The PDK used here is IHP SG13G2 with a modified .lib file: the timing, capacitance and power values were changed, while the .lef, .gds and wire RC files are unchanged. All results below are for the modified .lib, and differ from what the original PDK gives.

File: src/rtl/ladybird_csr_arbiter.sv
// ladybird_csr_arbiter: shares the CSR file port between core and debug, sequencing accept -> write strobe -> response.
// Define LADYBIRD_CSR_ARB_DEBUG_EN to enable the debug requester and its starvation guard.
module ladybird_csr_arbiter #(
    parameter int XLEN         = 32,
    parameter int STARVE_LIMIT = 4
) (
    input  logic            clk,
    input  logic            nrst,
    input  logic            core_req_valid,
    output logic            core_req_ready,
    input  logic [2:0]      core_req_op,
    input  logic [11:0]     core_req_addr,
    input  logic [XLEN-1:0] core_req_data,
    output logic            core_resp_valid,
    input  logic            core_resp_ready,
    output logic [XLEN-1:0] core_resp_data,
    input  logic            dbg_req_valid,
    output logic            dbg_req_ready,
    input  logic [2:0]      dbg_req_op,
    input  logic [11:0]     dbg_req_addr,
    input  logic [XLEN-1:0] dbg_req_data,
    output logic            dbg_resp_valid,
    input  logic            dbg_resp_ready,
    output logic [XLEN-1:0] dbg_resp_data,
    input  logic            hold,
    output logic            csr_valid,
    output logic [2:0]      csr_op,
    output logic [11:0]     csr_addr,
    output logic [XLEN-1:0] csr_data,
    input  logic [XLEN-1:0] csr_rdata
);
    typedef enum logic [1:0] {IDLE, ACCESS, RESP} state_t;
    localparam int SW = $clog2(STARVE_LIMIT + 1);
    localparam logic [SW-1:0] LIMIT = SW'(STARVE_LIMIT);

    state_t state, state_nxt;
    logic owner_dbg;
    logic [2:0] op_q;
    logic [11:0] addr_q;
    logic [XLEN-1:0] data_q, rdata_q;
    logic idle_open, dbg_v, dbg_rr, guard, core_acc, dbg_acc, resp_hs;

    // Readies are forced low while reset is asserted, not just after the state register clears.
    assign idle_open = nrst && (state == IDLE) && !hold;
    assign core_req_ready = idle_open && core_req_valid && !guard;
    assign core_acc = core_req_ready;

`ifdef LADYBIRD_CSR_ARB_DEBUG_EN
    logic [SW-1:0] starve_cnt;
    assign dbg_v = dbg_req_valid;
    assign dbg_rr = dbg_resp_ready;
    assign guard = starve_cnt == LIMIT;
    always_ff @(posedge clk or negedge nrst)
        if (!nrst)
            starve_cnt <= '0;
        else if (dbg_acc || (idle_open && !dbg_req_valid))
            starve_cnt <= '0;
        else if (core_acc && dbg_req_valid)
            starve_cnt <= starve_cnt + 1'b1;
    assign dbg_req_ready = idle_open && dbg_v && (!core_req_valid || guard);
    assign dbg_resp_valid = (state == RESP) && owner_dbg;
    assign dbg_resp_data = dbg_resp_valid ? rdata_q : '0;
`else
    logic dbg_unused;
    assign dbg_unused = ^{dbg_req_valid, dbg_resp_ready, LIMIT};
    assign dbg_v = 1'b0;
    assign dbg_rr = 1'b0;
    assign guard = 1'b0;
    assign dbg_req_ready = 1'b0;
    assign dbg_resp_valid = 1'b0;
    assign dbg_resp_data = '0;
`endif

    assign dbg_acc = dbg_req_ready && dbg_v;
    assign resp_hs = owner_dbg ? dbg_rr : core_resp_ready;

    always_ff @(posedge clk or negedge nrst)
        if (!nrst)
            state <= IDLE;
        else
            state <= state_nxt;

    always_comb begin
        state_nxt = state;
        case (state)
            IDLE:    state_nxt = (core_acc || dbg_acc) ? ACCESS : IDLE;
            ACCESS:  state_nxt = RESP;
            RESP:    state_nxt = resp_hs ? IDLE : RESP;
            default: state_nxt = IDLE;
        endcase
    end

    always_ff @(posedge clk or negedge nrst)
        if (!nrst) begin
            owner_dbg <= 1'b0;
            op_q      <= '0;
            addr_q    <= '0;
            data_q    <= '0;
            rdata_q   <= '0;
        end else begin
            if (core_acc) begin
                owner_dbg <= 1'b0;
                op_q      <= core_req_op;
                addr_q    <= core_req_addr;
                data_q    <= core_req_data;
            end else if (dbg_acc) begin
                owner_dbg <= 1'b1;
                op_q      <= dbg_req_op;
                addr_q    <= dbg_req_addr;
                data_q    <= dbg_req_data;
            end
            if (state == ACCESS)
                rdata_q <= csr_rdata;
        end

    assign csr_valid = state == ACCESS;
    assign csr_op = op_q;
    assign csr_addr = addr_q;
    assign csr_data = data_q;
    assign core_resp_valid = (state == RESP) && !owner_dbg;
    assign core_resp_data = core_resp_valid ? rdata_q : '0;
endmodule

File: config.mk
export PLATFORM = ihp-sg13g2
export DESIGN_NAME = ladybird_csr_arbiter
export DESIGN_NICKNAME = d
export VERILOG_FILES = /design/src/rtl/ladybird_csr_arbiter.sv
export SDC_FILE = /design/constraint.sdc
export NUM_CORES = 1
export LEC_CHECK = 0
export ABC_AREA = 1
export BUFFER_PORTS_ARGS = -buffer_cell sg13g2_buf_4
export CORE_ASPECT_RATIO = 1.4
export CORE_MARGIN = 24
export CORE_UTILIZATION = 40
export CTS_CLUSTER_SIZE = 6
export DETAILED_ROUTE_END_ITERATION = 12
export LIB_FILES = /design/modified/sg13g2_stdcell_typ_1p20V_25C.lib
export PLACE_DENSITY_LB_ADDON = 0.05
export SLEW_MARGIN = 5
export SYNTH_ARGS = -nofsm -noshare
export SYNTH_HDL_FRONTEND = slang
export SYNTH_SLANG_ARGS = --single-unit
File: constraint.sdc
create_clock -name clk -period 0.8 [get_ports clk]
set_input_delay 0.08 -clock clk [delete_from_list [all_inputs] [get_ports clk]]
set_output_delay 0.08 -clock clk [all_outputs]
set_load 0.1 [all_outputs]
File: ihp-sg13g2_excerpts/config.mk
# Some lines of ihp-sg13g2/config.mk
# A value set with ?= is a default, which the design's own settings replace.
export DONT_USE_CELLS += \
sg13g2_lgcp_1 \
sg13g2_sighold \
sg13g2_slgcp_1 \
sg13g2_dfrbp_2
export IO_PLACER_V ?= Metal2
export IO_PLACER_H ?= Metal3
export CORE_MARGIN ?= 17.5
export PLACE_DENSITY ?= 0.65
export MIN_ROUTING_LAYER    ?= Metal2
export MAX_ROUTING_LAYER    ?= Metal5
File: ihp-sg13g2_excerpts/tech.lef
# Some lines of ihp-sg13g2/lef/sg13g2_tech.lef
LAYER Metal1
  TYPE ROUTING ;
  DIRECTION HORIZONTAL ;
  PITCH 0.42 ;
  WIDTH 0.16 ;
END Metal1
LAYER Metal2
  TYPE ROUTING ;
  DIRECTION VERTICAL ;
  PITCH 0.48 ;
  WIDTH 0.20 ;
END Metal2
LAYER Metal3
  TYPE ROUTING ;
  DIRECTION HORIZONTAL ;
  PITCH 0.42 ;
  WIDTH 0.20 ;
END Metal3
LAYER Metal4
  TYPE ROUTING ;
  DIRECTION VERTICAL ;
  PITCH 0.48 ;
  WIDTH 0.20 ;
END Metal4
LAYER Metal5
  TYPE ROUTING ;
  DIRECTION HORIZONTAL ;
  PITCH 0.42 ;
  WIDTH 0.20 ;
END Metal5
# Some lines of ihp-sg13g2/lef/sg13g2_stdcell.lef
SITE CoreSite
  CLASS CORE ;
  SIZE 0.48 BY 3.78 ;
END CoreSite
File: ihp-sg13g2_excerpts/setRC.tcl
# Some lines of ihp-sg13g2/setRC.tcl
# kohm/um and pF/um, for estimates until the routed wires are extracted.
set_layer_rc -layer Metal2 -resistance 2.53519E-03 -capacitance 1.69121E-04
set_layer_rc -layer Metal3 -resistance 1.54329E-03 -capacitance 1.82832E-04
set_layer_rc -layer Metal4 -resistance 6.31424E-04 -capacitance 1.66454E-04
set_layer_rc -layer Metal5 -resistance 6.84051E-04 -capacitance 8.57431E-05
set_wire_rc -signal -resistance 2.07259E-03 -capacitance 1.73072E-04
set_wire_rc -clock -resistance 2.48603E-03 -capacitance 1.44812E-04
File: ihp-sg13g2_excerpts/modified/cells.lib
/* modified .lib (not the original values) */
/* Excerpt of the modified library that the flow read. It holds, for a selection of cell families,
   the type with the most instances after synthesis of run 1. It also covers part of the worst setup
   path after layout of run 1. Delay tables are given for some arcs of that path, cut to the rows
   and columns near its slews and loads. Further tables are examples, with their first few index
   points only. Other cells, attributes and tables are omitted. */
/* /design/modified/sg13g2_stdcell_typ_1p20V_25C.lib (modified) */
library (sg13g2_stdcell_typ_1p20V_25C) {
  delay_model : table_lookup;
  capacitive_load_unit (1,pf);
  leakage_power_unit : "1pW";
  time_unit : "1ns";
  voltage_unit : "1V";
  nom_voltage : 1.2;
  power_lut_template (POWER_7x7ds1) {
    variable_1 : input_transition_time;
    variable_2 : total_output_net_capacitance;
  }
  lu_table_template (TIMING_DELAY_7x7ds1) {
    variable_1 : input_net_transition;
    variable_2 : total_output_net_capacitance;
  }
  power_lut_template (passive_POWER_7x1ds1) {
    variable_1 : input_transition_time;
  }
  cell (sg13g2_a21oi_1) {
    area : 9.072;
    cell_leakage_power : 154.544;
    pin (Y) {
      direction : "output";
      function : "!((A1*A2)+B1)";
      max_capacitance : 0.3;
      timing () {
        related_pin : "A1";
        timing_sense : negative_unate;
        timing_type : combinational;
        cell_rise (TIMING_DELAY_7x7ds1) {
          index_1 ("0.0186, 0.0966, 0.174");
          index_2 ("0.001, 0.0234, 0.039");
          values ( \
            "0.0431574, 0.164407, 0.247237", \
            "0.066836, 0.194269, 0.277489", \
            "0.0797977, 0.219376, 0.303655" \
          );
        }
      }
    }
    pin (A1) {
      direction : "input";
      capacitance : 0.00244128;
    }
    pin (A2) {
      direction : "input";
      capacitance : 0.00247009;
    }
    pin (B1) {
      direction : "input";
      capacitance : 0.00233141;
    }
  }
  cell (sg13g2_buf_1) {
    area : 7.2576;
    cell_leakage_power : 72.8092;
    pin (X) {
      direction : "output";
      function : "A";
      max_capacitance : 0.3;
    }
    pin (A) {
      direction : "input";
      capacitance : 0.00167491;
    }
  }
  cell (sg13g2_buf_16) {
    area : 45.36;
    pin (X) {
      direction : "output";
      function : "A";
      max_capacitance : 4.8;
      timing () {
        related_pin : "A";
        timing_sense : positive_unate;
        timing_type : combinational;
        cell_fall (TIMING_DELAY_7x7ds1) {
          index_1 ("0.0186, 0.0966");
          index_2 ("0.001, 0.3744");
          values ( \
            "0.052392, 0.107535", \
            "0.0831303, 0.139347" \
          );
        }
      }
    }
    pin (A) {
      direction : "input";
      capacitance : 0.0126169;
    }
  }
  cell (sg13g2_buf_8) {
    area : 23.5872;
    pin (X) {
      direction : "output";
      function : "A";
      max_capacitance : 2.4;
      timing () {
        related_pin : "A";
        timing_sense : positive_unate;
        timing_type : combinational;
        cell_rise (TIMING_DELAY_7x7ds1) {
          index_1 ("0.0186, 0.0966");
          index_2 ("0.001, 0.1872, 0.312");
          values ( \
            "0.0463724, 0.10683, 0.14324", \
            "0.0777532, 0.139187, 0.175473" \
          );
        }
        cell_fall (TIMING_DELAY_7x7ds1) {
          index_1 ("0.0186, 0.0966, 0.174");
          index_2 ("0.001, 0.1872");
          values ( \
            "0.0523239, 0.106725", \
            "0.0831643, 0.138569", \
            "0.103698, 0.160899" \
          );
        }
      }
    }
    pin (A) {
      direction : "input";
      capacitance : 0.00633868;
    }
  }
  cell (sg13g2_dfrbpq_1) {
    area : 48.9888;
    cell_leakage_power : 464.57;
    pin (Q) {
      direction : "output";
      function : "IQ";
      max_capacitance : 0.3;
    }
    pin (CLK) {
      direction : "input";
      capacitance : 0.00293586;
      internal_power () {
        rise_power (passive_POWER_7x1ds1) {
          index_1 ("0.0186, 0.0966, 0.174");
          values ( \
            "0.012041, 0.0116199, 0.0116487" \
          );
        }
      }
    }
    pin (D) {
      direction : "input";
      capacitance : 0.0015048;
    }
    pin (RESET_B) {
      direction : "input";
      capacitance : 0.00539186;
    }
    ff (IQ,IQN) {
      clear : "RESET_B'";
      clocked_on : "CLK";
      next_state : "D";
    }
  }
  cell (sg13g2_dfrbpq_2) {
    area : 50.8032;
    pin (Q) {
      direction : "output";
      function : "IQ";
      max_capacitance : 0.6;
      timing () {
        related_pin : "CLK";
        timing_sense : non_unate;
        timing_type : rising_edge;
        cell_rise (TIMING_DELAY_7x7ds1) {
          index_1 ("0.0186, 0.0966");
          index_2 ("0.001, 0.0468");
          values ( \
            "0.128959, 0.184219", \
            "0.157872, 0.213124" \
          );
        }
      }
    }
    pin (CLK) {
      direction : "input";
      capacitance : 0.0029458;
    }
    pin (D) {
      direction : "input";
      capacitance : 0.00150868;
    }
    pin (RESET_B) {
      direction : "input";
      capacitance : 0.00543856;
    }
    ff (IQ,IQN) {
      clear : "RESET_B'";
      clocked_on : "CLK";
      next_state : "D";
    }
  }
  cell (sg13g2_inv_1) {
    area : 5.4432;
    cell_leakage_power : 56.0728;
    pin (Y) {
      direction : "output";
      function : "!(A)";
      max_capacitance : 0.3;
      timing () {
        related_pin : "A";
        timing_sense : negative_unate;
        timing_type : combinational;
        cell_rise (TIMING_DELAY_7x7ds1) {
          index_1 ("0.0186, 0.0966, 0.174");
          index_2 ("0.001, 0.0234, 0.039");
          values ( \
            "0.0146009, 0.0602768, 0.0909773", \
            "0.0282817, 0.0904391, 0.122363", \
            "0.0351161, 0.114331, 0.149978" \
          );
        }
      }
    }
    pin (A) {
      direction : "input";
      capacitance : 0.00275275;
    }
  }
  cell (sg13g2_nand2_1) {
    area : 7.2576;
    cell_leakage_power : 67.4338;
    pin (Y) {
      direction : "output";
      function : "!(A*B)";
      max_capacitance : 0.3;
      internal_power () {
        related_pin : "B";
        rise_power (POWER_7x7ds1) {
          index_1 ("0.0186, 0.0966, 0.174");
          index_2 ("0.001, 0.0234");
          values ( \
            "0.00159206, 0.00171248", \
            "0.00146756, 0.00160138", \
            "0.00156251, 0.00155105" \
          );
        }
      }
    }
    pin (A) {
      direction : "input";
      capacitance : 0.00236646;
    }
    pin (B) {
      direction : "input";
      capacitance : 0.00244206;
    }
  }
  cell (sg13g2_nand2_2) {
    area : 10.8864;
    pin (Y) {
      direction : "output";
      function : "!(A*B)";
      max_capacitance : 0.6;
      timing () {
        related_pin : "B";
        timing_sense : negative_unate;
        timing_type : combinational;
        cell_fall (TIMING_DELAY_7x7ds1) {
          index_1 ("0.0186, 0.0966, 0.174");
          index_2 ("0.001, 0.0468");
          values ( \
            "0.0251548, 0.0998887", \
            "0.0430166, 0.127615", \
            "0.0530447, 0.151277" \
          );
        }
      }
    }
    pin (A) {
      direction : "input";
      capacitance : 0.00458513;
    }
    pin (B) {
      direction : "input";
      capacitance : 0.00468477;
    }
  }
  cell (sg13g2_nor2_1) {
    area : 7.2576;
    cell_leakage_power : 89.5574;
    pin (Y) {
      direction : "output";
      function : "!(A+B)";
      max_capacitance : 0.3;
      internal_power () {
        related_pin : "B";
        rise_power (POWER_7x7ds1) {
          index_1 ("0.0186, 0.0966");
          index_2 ("0.001, 0.0234");
          values ( \
            "0.00218997, 0.00259958", \
            "0.00210819, 0.00235125" \
          );
        }
      }
    }
    pin (A) {
      direction : "input";
      capacitance : 0.00273661;
    }
    pin (B) {
      direction : "input";
      capacitance : 0.00262715;
    }
  }
  cell (sg13g2_nor2_2) {
    area : 10.8864;
    pin (Y) {
      direction : "output";
      function : "!(A+B)";
      max_capacitance : 0.3;
      timing () {
        related_pin : "B";
        timing_sense : negative_unate;
        timing_type : combinational;
        cell_rise (TIMING_DELAY_7x7ds1) {
          index_1 ("0.0186, 0.0966");
          index_2 ("0.001, 0.0234");
          values ( \
            "0.0223638, 0.0715084", \
            "0.0371411, 0.0959342" \
          );
        }
      }
    }
    pin (A) {
      direction : "input";
      capacitance : 0.00522299;
    }
    pin (B) {
      direction : "input";
      capacitance : 0.00504389;
    }
  }
  cell (sg13g2_o21ai_1) {
    area : 9.072;
    cell_leakage_power : 96.2464;
    pin (Y) {
      direction : "output";
      function : "!((A1+A2)*B1)";
      max_capacitance : 0.3;
      timing () {
        related_pin : "A1";
        timing_sense : negative_unate;
        timing_type : combinational;
        cell_rise (TIMING_DELAY_7x7ds1) {
          index_1 ("0.0186, 0.0966");
          index_2 ("0.001, 0.0234");
          values ( \
            "0.0815466, 0.272825", \
            "0.116325, 0.312359" \
          );
        }
      }
    }
    pin (A1) {
      direction : "input";
      capacitance : 0.0028321;
    }
    pin (A2) {
      direction : "input";
      capacitance : 0.0028061;
    }
    pin (B1) {
      direction : "input";
      capacitance : 0.00269609;
    }
  }
  cell (sg13g2_tielo) {
    area : 7.2576;
    cell_leakage_power : 51.4847;
    pin (L_LO) {
      direction : "output";
      function : "0";
    }
  }
}
The following results are with the modified .lib, not the original.
* After elaboration in Yosys (flattened, before gate mapping)
Index checks and enable logic that the tools add are counted.
** Word-level totals
- Output and inout port bits :: 116
- Input bits :: 133
- Bits in registers :: 82
- Word-level logic and storage cells :: 24
** Cells by class
- Multiplexer cells :: 9
- Reduce and logical (&&, ||, !) cells :: 7
- Equality and inequality tests :: 2
** Operator list (count)
- 32-bit two-way mux :: 2
- 12-bit two-way mux :: 1
- 2-bit one-hot mux with 3 select lines :: 1
- 1-bit logical AND :: 4
- 1-bit two-way mux :: 3
- 3-bit two-way mux :: 1
- 2-bit by 1-bit == test with 1-bit output (second input constant) :: 1
- 2-bit == test (second input constant) :: 1
- 1-bit logical NOT :: 2
- 2-bit logical NOT :: 1
- 2-bit two-way mux :: 1

* Longest topological paths before layout
Gate-level depths: netlist of run 1.
- Word-level depth :: 6
- Depth in mapped cells :: 7

* Least setup slack after synthesis of run 1
OpenSTA, ideal clock, no wires.
- Path type :: register to output
- Start point :: reg state[0]
- End point :: out core_resp_data[22]
- Arrival time :: 792 ps
- Path slack :: -72 ps
- Data required time :: 720 ps
- Stages on the path, launching flop included :: 5
- Cell sequence :: dfrbpq_1 -> inv_1 -> nand2_1 -> buf_1 -> nor2_1
** On the way
- Word-level cells in the longest chain between the ends :: 3
** Ends and longest elaborated chain
- from (decl) :: line 36 : state_t state, state_nxt;
- from (signal assigned) :: line 81 : state <= state_nxt;
- 2-bit == test :: line 120 : assign core_resp_valid = (state == RESP) && !owner_dbg;
- 1-bit logical AND :: line 120
- 32-bit two-way mux :: line 121 : assign core_resp_data = core_resp_valid ? rdata_q : '0;
- to (decl) :: line 16 : output logic [XLEN-1:0] core_resp_data,
No other way between the ends.

* Worst setup path in the final report of run 1
- Start point :: reg state[1]
- End point :: out core_resp_data[7]
The elaborated chain is that of the path after synthesis.

* Cells and area after synthesis of run 1, for the excerpt's cell types
** Instances and area
- nand2_1 :: count 97, total area 704.0 sq um
- dfrbpq_1 :: count 81, total area 3968.1 sq um
- nor2_1 :: count 66, total area 479.0 sq um
- buf_1 :: count 43, total area 312.1 sq um
- inv_1 :: count 39, total area 212.3 sq um
- a21oi_1 :: count 32, total area 290.3 sq um
- buf_8 :: count 5, total area 117.9 sq um
- o21ai_1 :: count 1, total area 9.1 sq um
- tielo :: count 1, total area 7.3 sq um
- other types (4) :: count 60, total area 562.5 sq um
- total :: count 425, total area 6662.5 sq um

* Slew, load and delay along the final worst setup path of run 1
With extracted wires. A load is pins plus wire; the timer also models wire resistance, so a delay can differ from the table's value at that load.
** Start of the path
- Path type :: register to output
- Launch clock arrival :: 0.2028 ns
** Arcs
- dfrbpq_2 :: timing arc CLK -> Q, edge in and out rise -> rise, input wire delay 0.0000 ns, slew at the input 0.0206 ns, load 0.0191 pF, arc delay 0.1515 ns
- nand2_2 :: timing arc B -> Y, edge in and out rise -> fall, input wire delay 0.0001 ns, slew at the input 0.0394 ns, load 0.0258 pF, arc delay 0.0715 ns
- buf_8 :: timing arc A -> X, edge in and out fall -> fall, input wire delay 0.0004 ns, slew at the input 0.0648 ns, load 0.0533 pF, arc delay 0.0854 ns
- buf_16 :: timing arc A -> X, edge in and out fall -> fall, input wire delay 0.0013 ns, slew at the input 0.0296 ns, load 0.0257 pF, arc delay 0.0603 ns
- nor2_2 :: timing arc B -> Y, edge in and out fall -> rise, input wire delay 0.0004 ns, slew at the input 0.0175 ns, load 0.0082 pF, arc delay 0.0379 ns
- buf_8 :: timing arc A -> X, edge in and out rise -> rise, input wire delay 0.0001 ns, slew at the input 0.0360 ns, load 0.1054 pF, arc delay 0.0861 ns
** At the end point
- Arrival time :: 0.6998 ns
- Data required time :: 0.7200 ns
- Path slack :: 0.0202 ns

The following results are with the modified .lib, not the original.
==> results of run 1 <==
-- per-stage QoR --
step	power, mW	cells
3_3_place_gp	11.6	629
3_5_place_dp	11.7	629
4_1_cts	16.2	710
2_1_floorplan	10.5	458
5_1_grt	16.7	720
6_report	16.2	720
-- kinds of logic (layout without fill, tap and decap cells) --
| group | after synthesis | count (layout) | share of synthesized area [%] |
|---|---|---|---|
| compound gates | 33 | 33 | 4.49 |
| other cells | 1 | 34 | 0.109 |
| buf+inv | 98 | 360 | 11.3 |
| flops | 81 | 81 | 59.6 |
| simple gates | 212 | 212 | 24.5 |
-- flip-flops by register name, summed over array words and instances, names as in the netlist --
signal and flops:
csr_op 3, rdata_q 32, csr_addr 12, state 2, csr_data 32
-- cell type report --
type / count / area [sq um]
multi-input combinational: 245 / 2000
clock buffer: 32 / 967
fill: 699 / 4370
tie: 34 / 247
sequential: 81 / 3970
timing repair buffer: 289 / 4290
inverter: 39 / 216
-- layer usage --
layer / vias up / wire length (um) / global-route usage, %
Metal2: 1522 / 10300 / 20.5
Metal5: - / 0 / 0
Metal4: 0 / 235 / 0
Metal3: 35 / 8210 / 12.7
Metal1: 1899 / - / -
-- power breakdown --
part | switching [mW] | total, mW | internal [mW]
logic | 3.35 | 4.58 | 1.23
clock network | 1.22 | 4.20 | 2.98
registers | 0.215 | 7.42 | 7.21
-- Yosys cell counts --
cell	count
nand2_1	97
dfrbpq_1	81
nor2_1	66
nand3_1	48
buf_1	43
inv_1	39
a21oi_1	32
buf_2	9
buf_8	5
buf_4	2
nor3_2	1
o21ai_1	1
tielo	1
-- path summary, 6_finish.rpt --
check,slack [ps],to,start
min in group asynchronous,140,rdata_q[14],nrst
setup reg to reg,80,csr_data[24],state[0]
hold / removal,9,rdata_q[15],csr_rdata[15]
max in group asynchronous,330,csr_addr[2],nrst
setup / recovery,20,core_resp_data[7],state[1]
hold reg to reg,210,csr_addr[10],csr_addr[10]
-- timing repair --
| action | 4_1_cts | 5_1_grt |
|---|---|---|
| resized for setup | 55 | 22 |
| setup buffers | 1 | 2 |
| pin swaps | 1 | 3 |
| hold buffers | 48 | 8 |
| setup endpoints to repair | 34 | 31 |
| hold endpoints to repair | 48 | 8 |
-- worst max-delay path: cells and delay by family, from the launching register on --
| family | cells | cell delay, ps |
|---|---|---|
| simple gates | 2 | 110 |
| buf+inv | 3 | 240 |
| flops | 1 | 150 |
==> results.py, run 1 <==
metrics = {
    "outcome": {
        "status": "complete, but fails checks",
        "violations": "fanout limit",
    },
    "setup_path": {
        "crit_path_top_delay_cell": "dfrbpq_2",
        "path_max_fanout": 8,
        "worstPathArrival_ps": 700,
        "cpMostUsedCell": "buf_8",
        "slowest_delay_ps": 150,
        "endpoint_kind": "primary output",
        "startpoint_type": "flop",
        "r2r_cells": 6,
        "worstSetupPathType": "flop to primary output",
        "critPathRequiredTime_ps": 720,
        "path_cells": "nand2_2 > buf_8 > buf_16 > nor2_2 > buf_8",
    },
    "detailed_routing": {
        "drtIter0Drc": 106,
        "drc": 0,
        "route.detailed.wl_per_inst_um": 26.1,
        "ant_nets": 0,
        "via_per_inst": 4.80,
        "via_count": 3456,
        "drt_first_pass_iters": 4,
        "totalWireLength_um": 18800,
    },
    "clock_network": {
        "cts.path.max_buffers": 2,
        "clock_latency_ps": 210,
        "cts_made_buffers": 17,
        "cts_max_level": 4,
        "clk_pin_slew_worst_paths_ps": 20,
        "tritoncts": "built",
        "cts_root_buf": "buf_8",
        "cts_sinks": 81,
    },
    "synthesis": {
        "ys_types": 13,
        "yosys-top-cells-area": "dfrbpq_1 60%, nand2_1 11%, nor2_1 7.2%, nand3_1 6.5%, buf_1 4.7%",
        "synth_top_cell_by_area": "dfrbpq_1",
        "yosys_warnings": 1,
        "ys_seq_area_share_pct": 59.6,
        "netlist_area_sq_um": 6660,
        "syn_avg_cell_area_sq_um": 15.7,
        "synth_cells": 425,
        "synth_top_area_share_pct": 59.6,
        "ys_ff_latch": 81,
    },
    "placed_design": {
        "dp_slack_ps": 93.7,
        "dp_hpwl_um": 14800,
        "placed_cell_area_sq_um": 9250,
        "gp_congestion": 0.600,
        "portBuffers": 165,
    },
    "floorplanning": {
        "tap_cells": 0,
        "io_pins": 249,
        "core_sq_um": 16100,
        "die_y_um": 201,
        "initial_core_util_pct": 41.5,
        "die_x_um": 157,
        "rows": 39,
        "die_area_sq_um": 31500,
    },
    "grt": {
        "grt_pass1_wl_um": 27300,
        "antenna_found_initial": 0,
        "grt_overflow_total": 0,
        "grt_usage_pct": 8.09,
        "grt_max_degree": 17,
        "grt_pass1_vias": 3773,
    },
    "sta": {
        "fin_crit_ps": 780,
        "timing.fmax_mhz": 1280,
        "tightest_slew_ps": 203,
        "final-setup-viol-count": 0,
        "rsz0062_at_grt": "yes",
        "finalHoldViolCount": 0,
        "fanout_violations": 1,
        "fin_crit_sh_pct": 97.5,
        "slew_violations": 0,
        "setup_slack_ps": 20.2,
        "fin_setup_tns_ps": 0,
        "final.setup_skew_ps": 5.84,
        "relSlewSlack_pct": 91.9,
        "hold-worst-slack_ps": 8.76,
    },
    "power_and_ir_drop": {
        "powerDensity_nw_per_um2": 1390,
        "ir_drop_mv": 13.8,
        "power_leakage_nw": 335,
    },
    "job": {
        "maxCapViolations": 0,
    },
    "cells_and_area": {
        "num_antenna_cells": 0,
        "final_util_pct": 72.8,
        "final_common_cell": "buf_4",
        "nets": 840,
        "drive_gt1_share_pct": 32.9,
        "finalInstanceArea_sq_um": 11700,
        "synthToLayoutAreaGrowth_pct": 75.5,
        "final_cell_mix": "147 x buf_4, 96 x nand2_1, 79 x dfrbpq_1, 56 x dlygate4sd3_1",
    },
    "worst_hold_path": {
        "hold_path_depth": 3,
        "hold_path_class": "primary input to flop",
    },
}
Power figures use the tool's default switching activity.
==> inputs of run 2 (changes only) <==
--- a/config.mk
+++ b/config.mk
@@ -6,7 +6,7 @@
 export NUM_CORES = 1
 export LEC_CHECK = 0
 export ABC_AREA = 1
-export BUFFER_PORTS_ARGS = -buffer_cell sg13g2_buf_4
+export BUFFER_PORTS_ARGS = -buffer_cell sg13g2_buf_2
 export CORE_ASPECT_RATIO = 1.4
 export CORE_MARGIN = 24
 export CORE_UTILIZATION = 40
The following results are with the modified .lib, not the original.
==> results.py, run 2 (synthesis gave the netlist of run 1 again) <==
metrics = {
    "outcome": {
        "status": "complete, but fails checks",
        "violations": "fanout limit",
    },
    "power_and_ir_drop": {
        "power_leakage_nw": 354,
        "powerDensity_nw_per_um2": 1450,
        "ir_drop_mv": 29.7,
    },
    "sta": {
        "slew_violations": 0,
        "rsz0062_at_grt": "yes",
        "fanout_violations": 1,
        "tightest_slew_ps": 191,
        "timing.fmax_mhz": 1260,
        "final.setup_skew_ps": 3.03,
        "finalHoldViolCount": 0,
        "fin_crit_ps": 792,
        "fin_setup_tns_ps": 0,
        "hold-worst-slack_ps": 5.33,
        "relSlewSlack_pct": 92.4,
        "final-setup-viol-count": 0,
        "fin_crit_sh_pct": 99.0,
    },
    "floorplanning": {
        "io_pins": 249,
        "tap_cells": 0,
        "rows": 39,
        "die_y_um": 201,
        "initial_core_util_pct": 41.5,
        "core_sq_um": 16100,
        "die_x_um": 157,
        "die_area_sq_um": 31500,
    },
    "detailed_routing": {
        "drtIter0Drc": 166,
        "totalWireLength_um": 18800,
        "ant_nets": 0,
        "drc": 0,
        "route.detailed.wl_per_inst_um": 25.9,
        "via_count": 3528,
        "via_per_inst": 4.87,
        "drt_first_pass_iters": 4,
    },
    "setup_path": {
        "endpoint_kind": "primary output",
        "critPathRequiredTime_ps": 720,
        "cpMostUsedCell": "buf_8",
        "crit_path_top_delay_cell": "dfrbpq_2",
        "startpoint_type": "flop",
        "slowest_delay_ps": 140,
        "path_cells": "inv_2 > nand2_2 > buf_4 > buf_8 > nor2_1 > buf_8",
        "worstPathArrival_ps": 710,
        "path_max_fanout": 6,
        "worstSetupPathType": "flop to primary output",
    },
    "clock_network": {
        "clock_latency_ps": 210,
        "cts_made_buffers": 17,
        "cts_sinks": 81,
        "tritoncts": "built",
        "clk_pin_slew_worst_paths_ps": 20,
        "cts.path.max_buffers": 2,
        "cts_max_level": 4,
        "cts_root_buf": "buf_8",
    },
    "grt": {
        "grt_max_degree": 17,
        "grt_overflow_total": 0,
        "grt_pass1_vias": 3766,
        "grt_usage_pct": 7.86,
        "antenna_found_initial": 0,
        "grt_pass1_wl_um": 26700,
    },
    "placed_design": {
        "portBuffers": 165,
        "gp_congestion": 0.604,
        "dp_hpwl_um": 14300,
        "post-place-cells": 637,
    },
    "cells_and_area": {
        "final_common_cell": "buf_2",
        "instances_no_fill": 724,
        "final_util_pct": 68.2,
        "multi_input_area_sq_um": 2010,
        "synthToLayoutAreaGrowth_pct": 64.4,
        "ff_latch_area_sq_um": 3970,
        "nets": 844,
        "num_antenna_cells": 0,
        "drive_gt1_share_pct": 34.1,
        "final_cell_mix": "146 x buf_2, 95 x nand2_1, 79 x dfrbpq_1, 53 x dlygate4sd3_1, 52 x buf_1",
        "nFillCells": 783,
    },
    "job": {
        "maxCapViolations": 0,
    },
    "worst_hold_path": {
        "hold_path_class": "primary input to flop",
    },
}
==> run 2: cell type report <==
class	count	share of cell area, %
clock buffers	32	8.83
tie cells	34	2.25
repair buffers	293	32.3
flip-flops and latches	81	36.3
inverters	39	1.97
multi-input cells	245	18.4
==> run 2: critical path, delay by kind of cell (launching register included) <==
kind | cells | cell delay (ps)
and+or+nand+nor | 2 | 100
DFF | 1 | 140
buffers and inverters | 4 | 250
==> run 2: where the power goes <==
part           internal, mW  switching [mW]  total [mW]
registers              7.21           0.192        7.40
logic                 0.952            3.35        4.30
clock network          2.98            1.24        4.22
total                  11.1            4.78        15.9
==> run 2: per-layer routing <==
metal / routed length [um] / global-route usage (%) / vias to the layer above
Metal1: - / - / 1911
Metal3: 8180 / 12.4 / 56
Metal5: 0 / 0 / -
Metal2: 10100 / 19.5 / 1561
Metal4: 462 / 0.420 / 0
==> run 2: final timing paths <==
path | startpoint | to | slack, ps | cells after the start
max | state[0] | core_resp_data[23] | 8 | 6
min | core_req_addr[3] | csr_addr[3] | 5 | 3
max reg2reg | state[1] | csr_data[24] | 80 | 6
min reg2reg | csr_data[15] | csr_data[15] | 210 | 2
max in group asynchronous | nrst | csr_data[29] | 320 | 4
min in group asynchronous | nrst | csr_data[21] | 60 | 1
==> run 2: what timing repair did <==
item                       CTS  global route
setup buffers                0             2
hold buffers                48             5
setup endpoints to repair   35            30
gates resized for setup     77            33
pin swaps                    0             3
hold endpoints to repair    48             5
==> run 2: per-stage QoR <==
stage | power (mW) | setup slack [ps] | cell area [sq um]
2_1_floorplan | 10.5 | -71.8 | 6900
3_3_place_gp | 11.3 | 71.8 | 8410
3_5_place_dp | 11.3 | 56.3 | 8410
4_1_cts | 15.9 | -5.86 | 10700
5_1_grt | 16.4 | -40.6 | 11000
6_report | 15.9 | 7.64 | 11000
==> inputs of run 3 (changes only) <==
==> constraint.sdc (replaced) <==
create_clock -name clk -period 1 [get_ports clk]
set_input_delay 0.1 -clock clk [delete_from_list [all_inputs] [get_ports clk]]
set_output_delay 0.1 -clock clk [all_outputs]
set_load 0.1 [all_outputs]
The following results are with the modified .lib, not the original.
==> results.py, run 3 (synthesis gave the netlist of run 1 again) <==
metrics = {
    "outcome": {
        "status": "complete, but fails checks",
        "violations": "fanout limit",
    },
    "sta": {
        "tightest_slew_ps": 198,
        "relSlewSlack_pct": 92.1,
        "fanout_violations": 1,
        "timing.fmax_mhz": 1090,
        "rsz0062_at_grt": "no",
        "slew_violations": 0,
        "fin_crit_ps": 916,
        "final-setup-viol-count": 0,
        "fin_setup_tns_ps": 0,
        "finalHoldViolCount": 0,
        "fin_crit_sh_pct": 91.6,
        "final.setup_skew_ps": 4.00,
    },
    "detailed_routing": {
        "ant_nets": 0,
        "route.detailed.wl_per_inst_um": 25.9,
        "via_count": 3093,
        "via_per_inst": 4.73,
        "drtIter0Drc": 121,
        "totalWireLength_um": 17000,
        "drt_first_pass_iters": 4,
        "drc": 0,
    },
    "setup_path": {
        "worstPathArrival_ps": 820,
        "r2r_start": "state[1]",
        "endpoint_kind": "primary output",
        "crit_family": "buffers and inverters",
        "startpoint_type": "flop",
        "crit_start": "state[1]",
        "path_cells": "nand2_2 > buf_1 > buf_2 > nor2_1 > buf_4",
        "worstSetupPathType": "flop to primary output",
        "critPathRequiredTime_ps": 900,
        "crit_path_top_delay_cell": "dfrbpq_1",
        "slowest_delay_ps": 170,
        "path_max_fanout": 6,
        "path_buf_inv": 3,
    },
    "floorplanning": {
        "io_pins": 249,
        "die_area_sq_um": 31500,
        "tap_cells": 0,
        "die_y_um": 201,
        "die_x_um": 157,
        "core_sq_um": 16100,
        "rows": 39,
        "initial_core_util_pct": 41.5,
    },
    "clock_network": {
        "tritoncts": "built",
        "ctsHoldBuffers": 0,
        "cts_made_buffers": 17,
        "clock_latency_ps": 210,
        "cts_max_level": 4,
        "cts_sinks": 81,
        "cts.path.max_buffers": 2,
        "cts_setup_buffers": 0,
        "clk_pin_slew_worst_paths_ps": 20,
        "cts_root_buf": "buf_8",
        "ctsResizeCount": 7,
    },
    "grt": {
        "grt_pass1_wl_um": 24400,
        "grt_pass1_vias": 3362,
        "antenna_found_initial": 0,
        "grt_max_degree": 17,
        "grt_usage_pct": 7.31,
        "grt_overflow_total": 0,
    },
    "power_and_ir_drop": {
        "powerDensity_nw_per_um2": 1330,
        "ir_drop_mv": 15.9,
        "power_leakage_nw": 416,
    },
    "cells_and_area": {
        "num_antenna_cells": 0,
        "synthToLayoutAreaGrowth_pct": 40.2,
        "drive_gt1_share_pct": 31.3,
        "final_common_cell": "buf_2",
        "finalInstanceArea_sq_um": 9340,
        "final_cell_mix": "165 x buf_2, 96 x nand2_1, 81 x dfrbpq_1, 66 x nor2_1, 52 x buf_1",
        "nets": 774,
    },
    "placed_design": {
        "dp_hpwl_um": 14400,
        "placed_cell_area_sq_um": 8290,
        "portBuffers": 165,
        "gp_congestion": 0.603,
    },
    "worst_hold_path": {
        "hp-start": "core_req_data[4]",
        "hold_path_class": "primary input to flop",
    },
    "job": {
        "maxCapViolations": 0,
    },
}
## run 3: cell count changes in the layout (fill, tap and decap cells not counted), sizes merged
cell,delta
buf,-17
dlygate4sd3,-53
## run 3: layer usage
layer	up-vias	GRT usage [%]	routed length [um]
Metal5	-	0	0
Metal4	0	0	139
Metal3	24	11.6	7670
Metal2	1302	18.3	9140
Metal1	1767	-	-
## run 3: per-stage QoR
stage          utilization (%)  total power [mW]  worst slack, ps  cells  hold slack (ps)
2_1_floorplan                -              8.40              108    458              175
3_3_place_gp              51.6              9.03              186    621              201
3_5_place_dp              51.6              9.06              174    622              203
4_1_cts                   57.9              12.5             51.8    654             5.76
5_1_grt                   58.1              12.8             6.23    654             6.27
6_report                  58.1              12.4             83.6    654             20.6
## run 3: layout make-up
cell class                 count  area [sq um]
fill                         912          6720
sequential                    81          3970
timing repair buffer         223          2010
multi-input combinational    245          1940
clock buffer                  32           967
tie                           34           247
inverter                      39           212
## run 3: power by group
group | total [mW] | internal (mW) | switching [mW]
combinational | 3.12 | 0.518 | 2.60
sequential | 5.91 | 5.76 | 0.151
clock | 3.35 | 2.38 | 0.961
total | 12.4 | 8.67 | 3.71
## run 3: path summary, 6_finish.rpt
| kind | end | slack, ps | depth (start not counted) |
|---|---|---|---|
| hold reg to reg | csr_data[17] | 200 | 2 |
| min in group asynchronous | csr_addr[9] | 80 | 1 |
| max in group asynchronous | csr_addr[2] | 500 | 3 |
| setup reg to reg | rdata_q[9] | 190 | 7 |
| setup / recovery | core_resp_data[1] | 80 | 5 |
| hold / removal | csr_data[4] | 20 | 3 |
## run 3: worst min-delay path, cell delays in order
cell	delay [ps]
buf_2	50
nand3_1	30
nand2_1	30
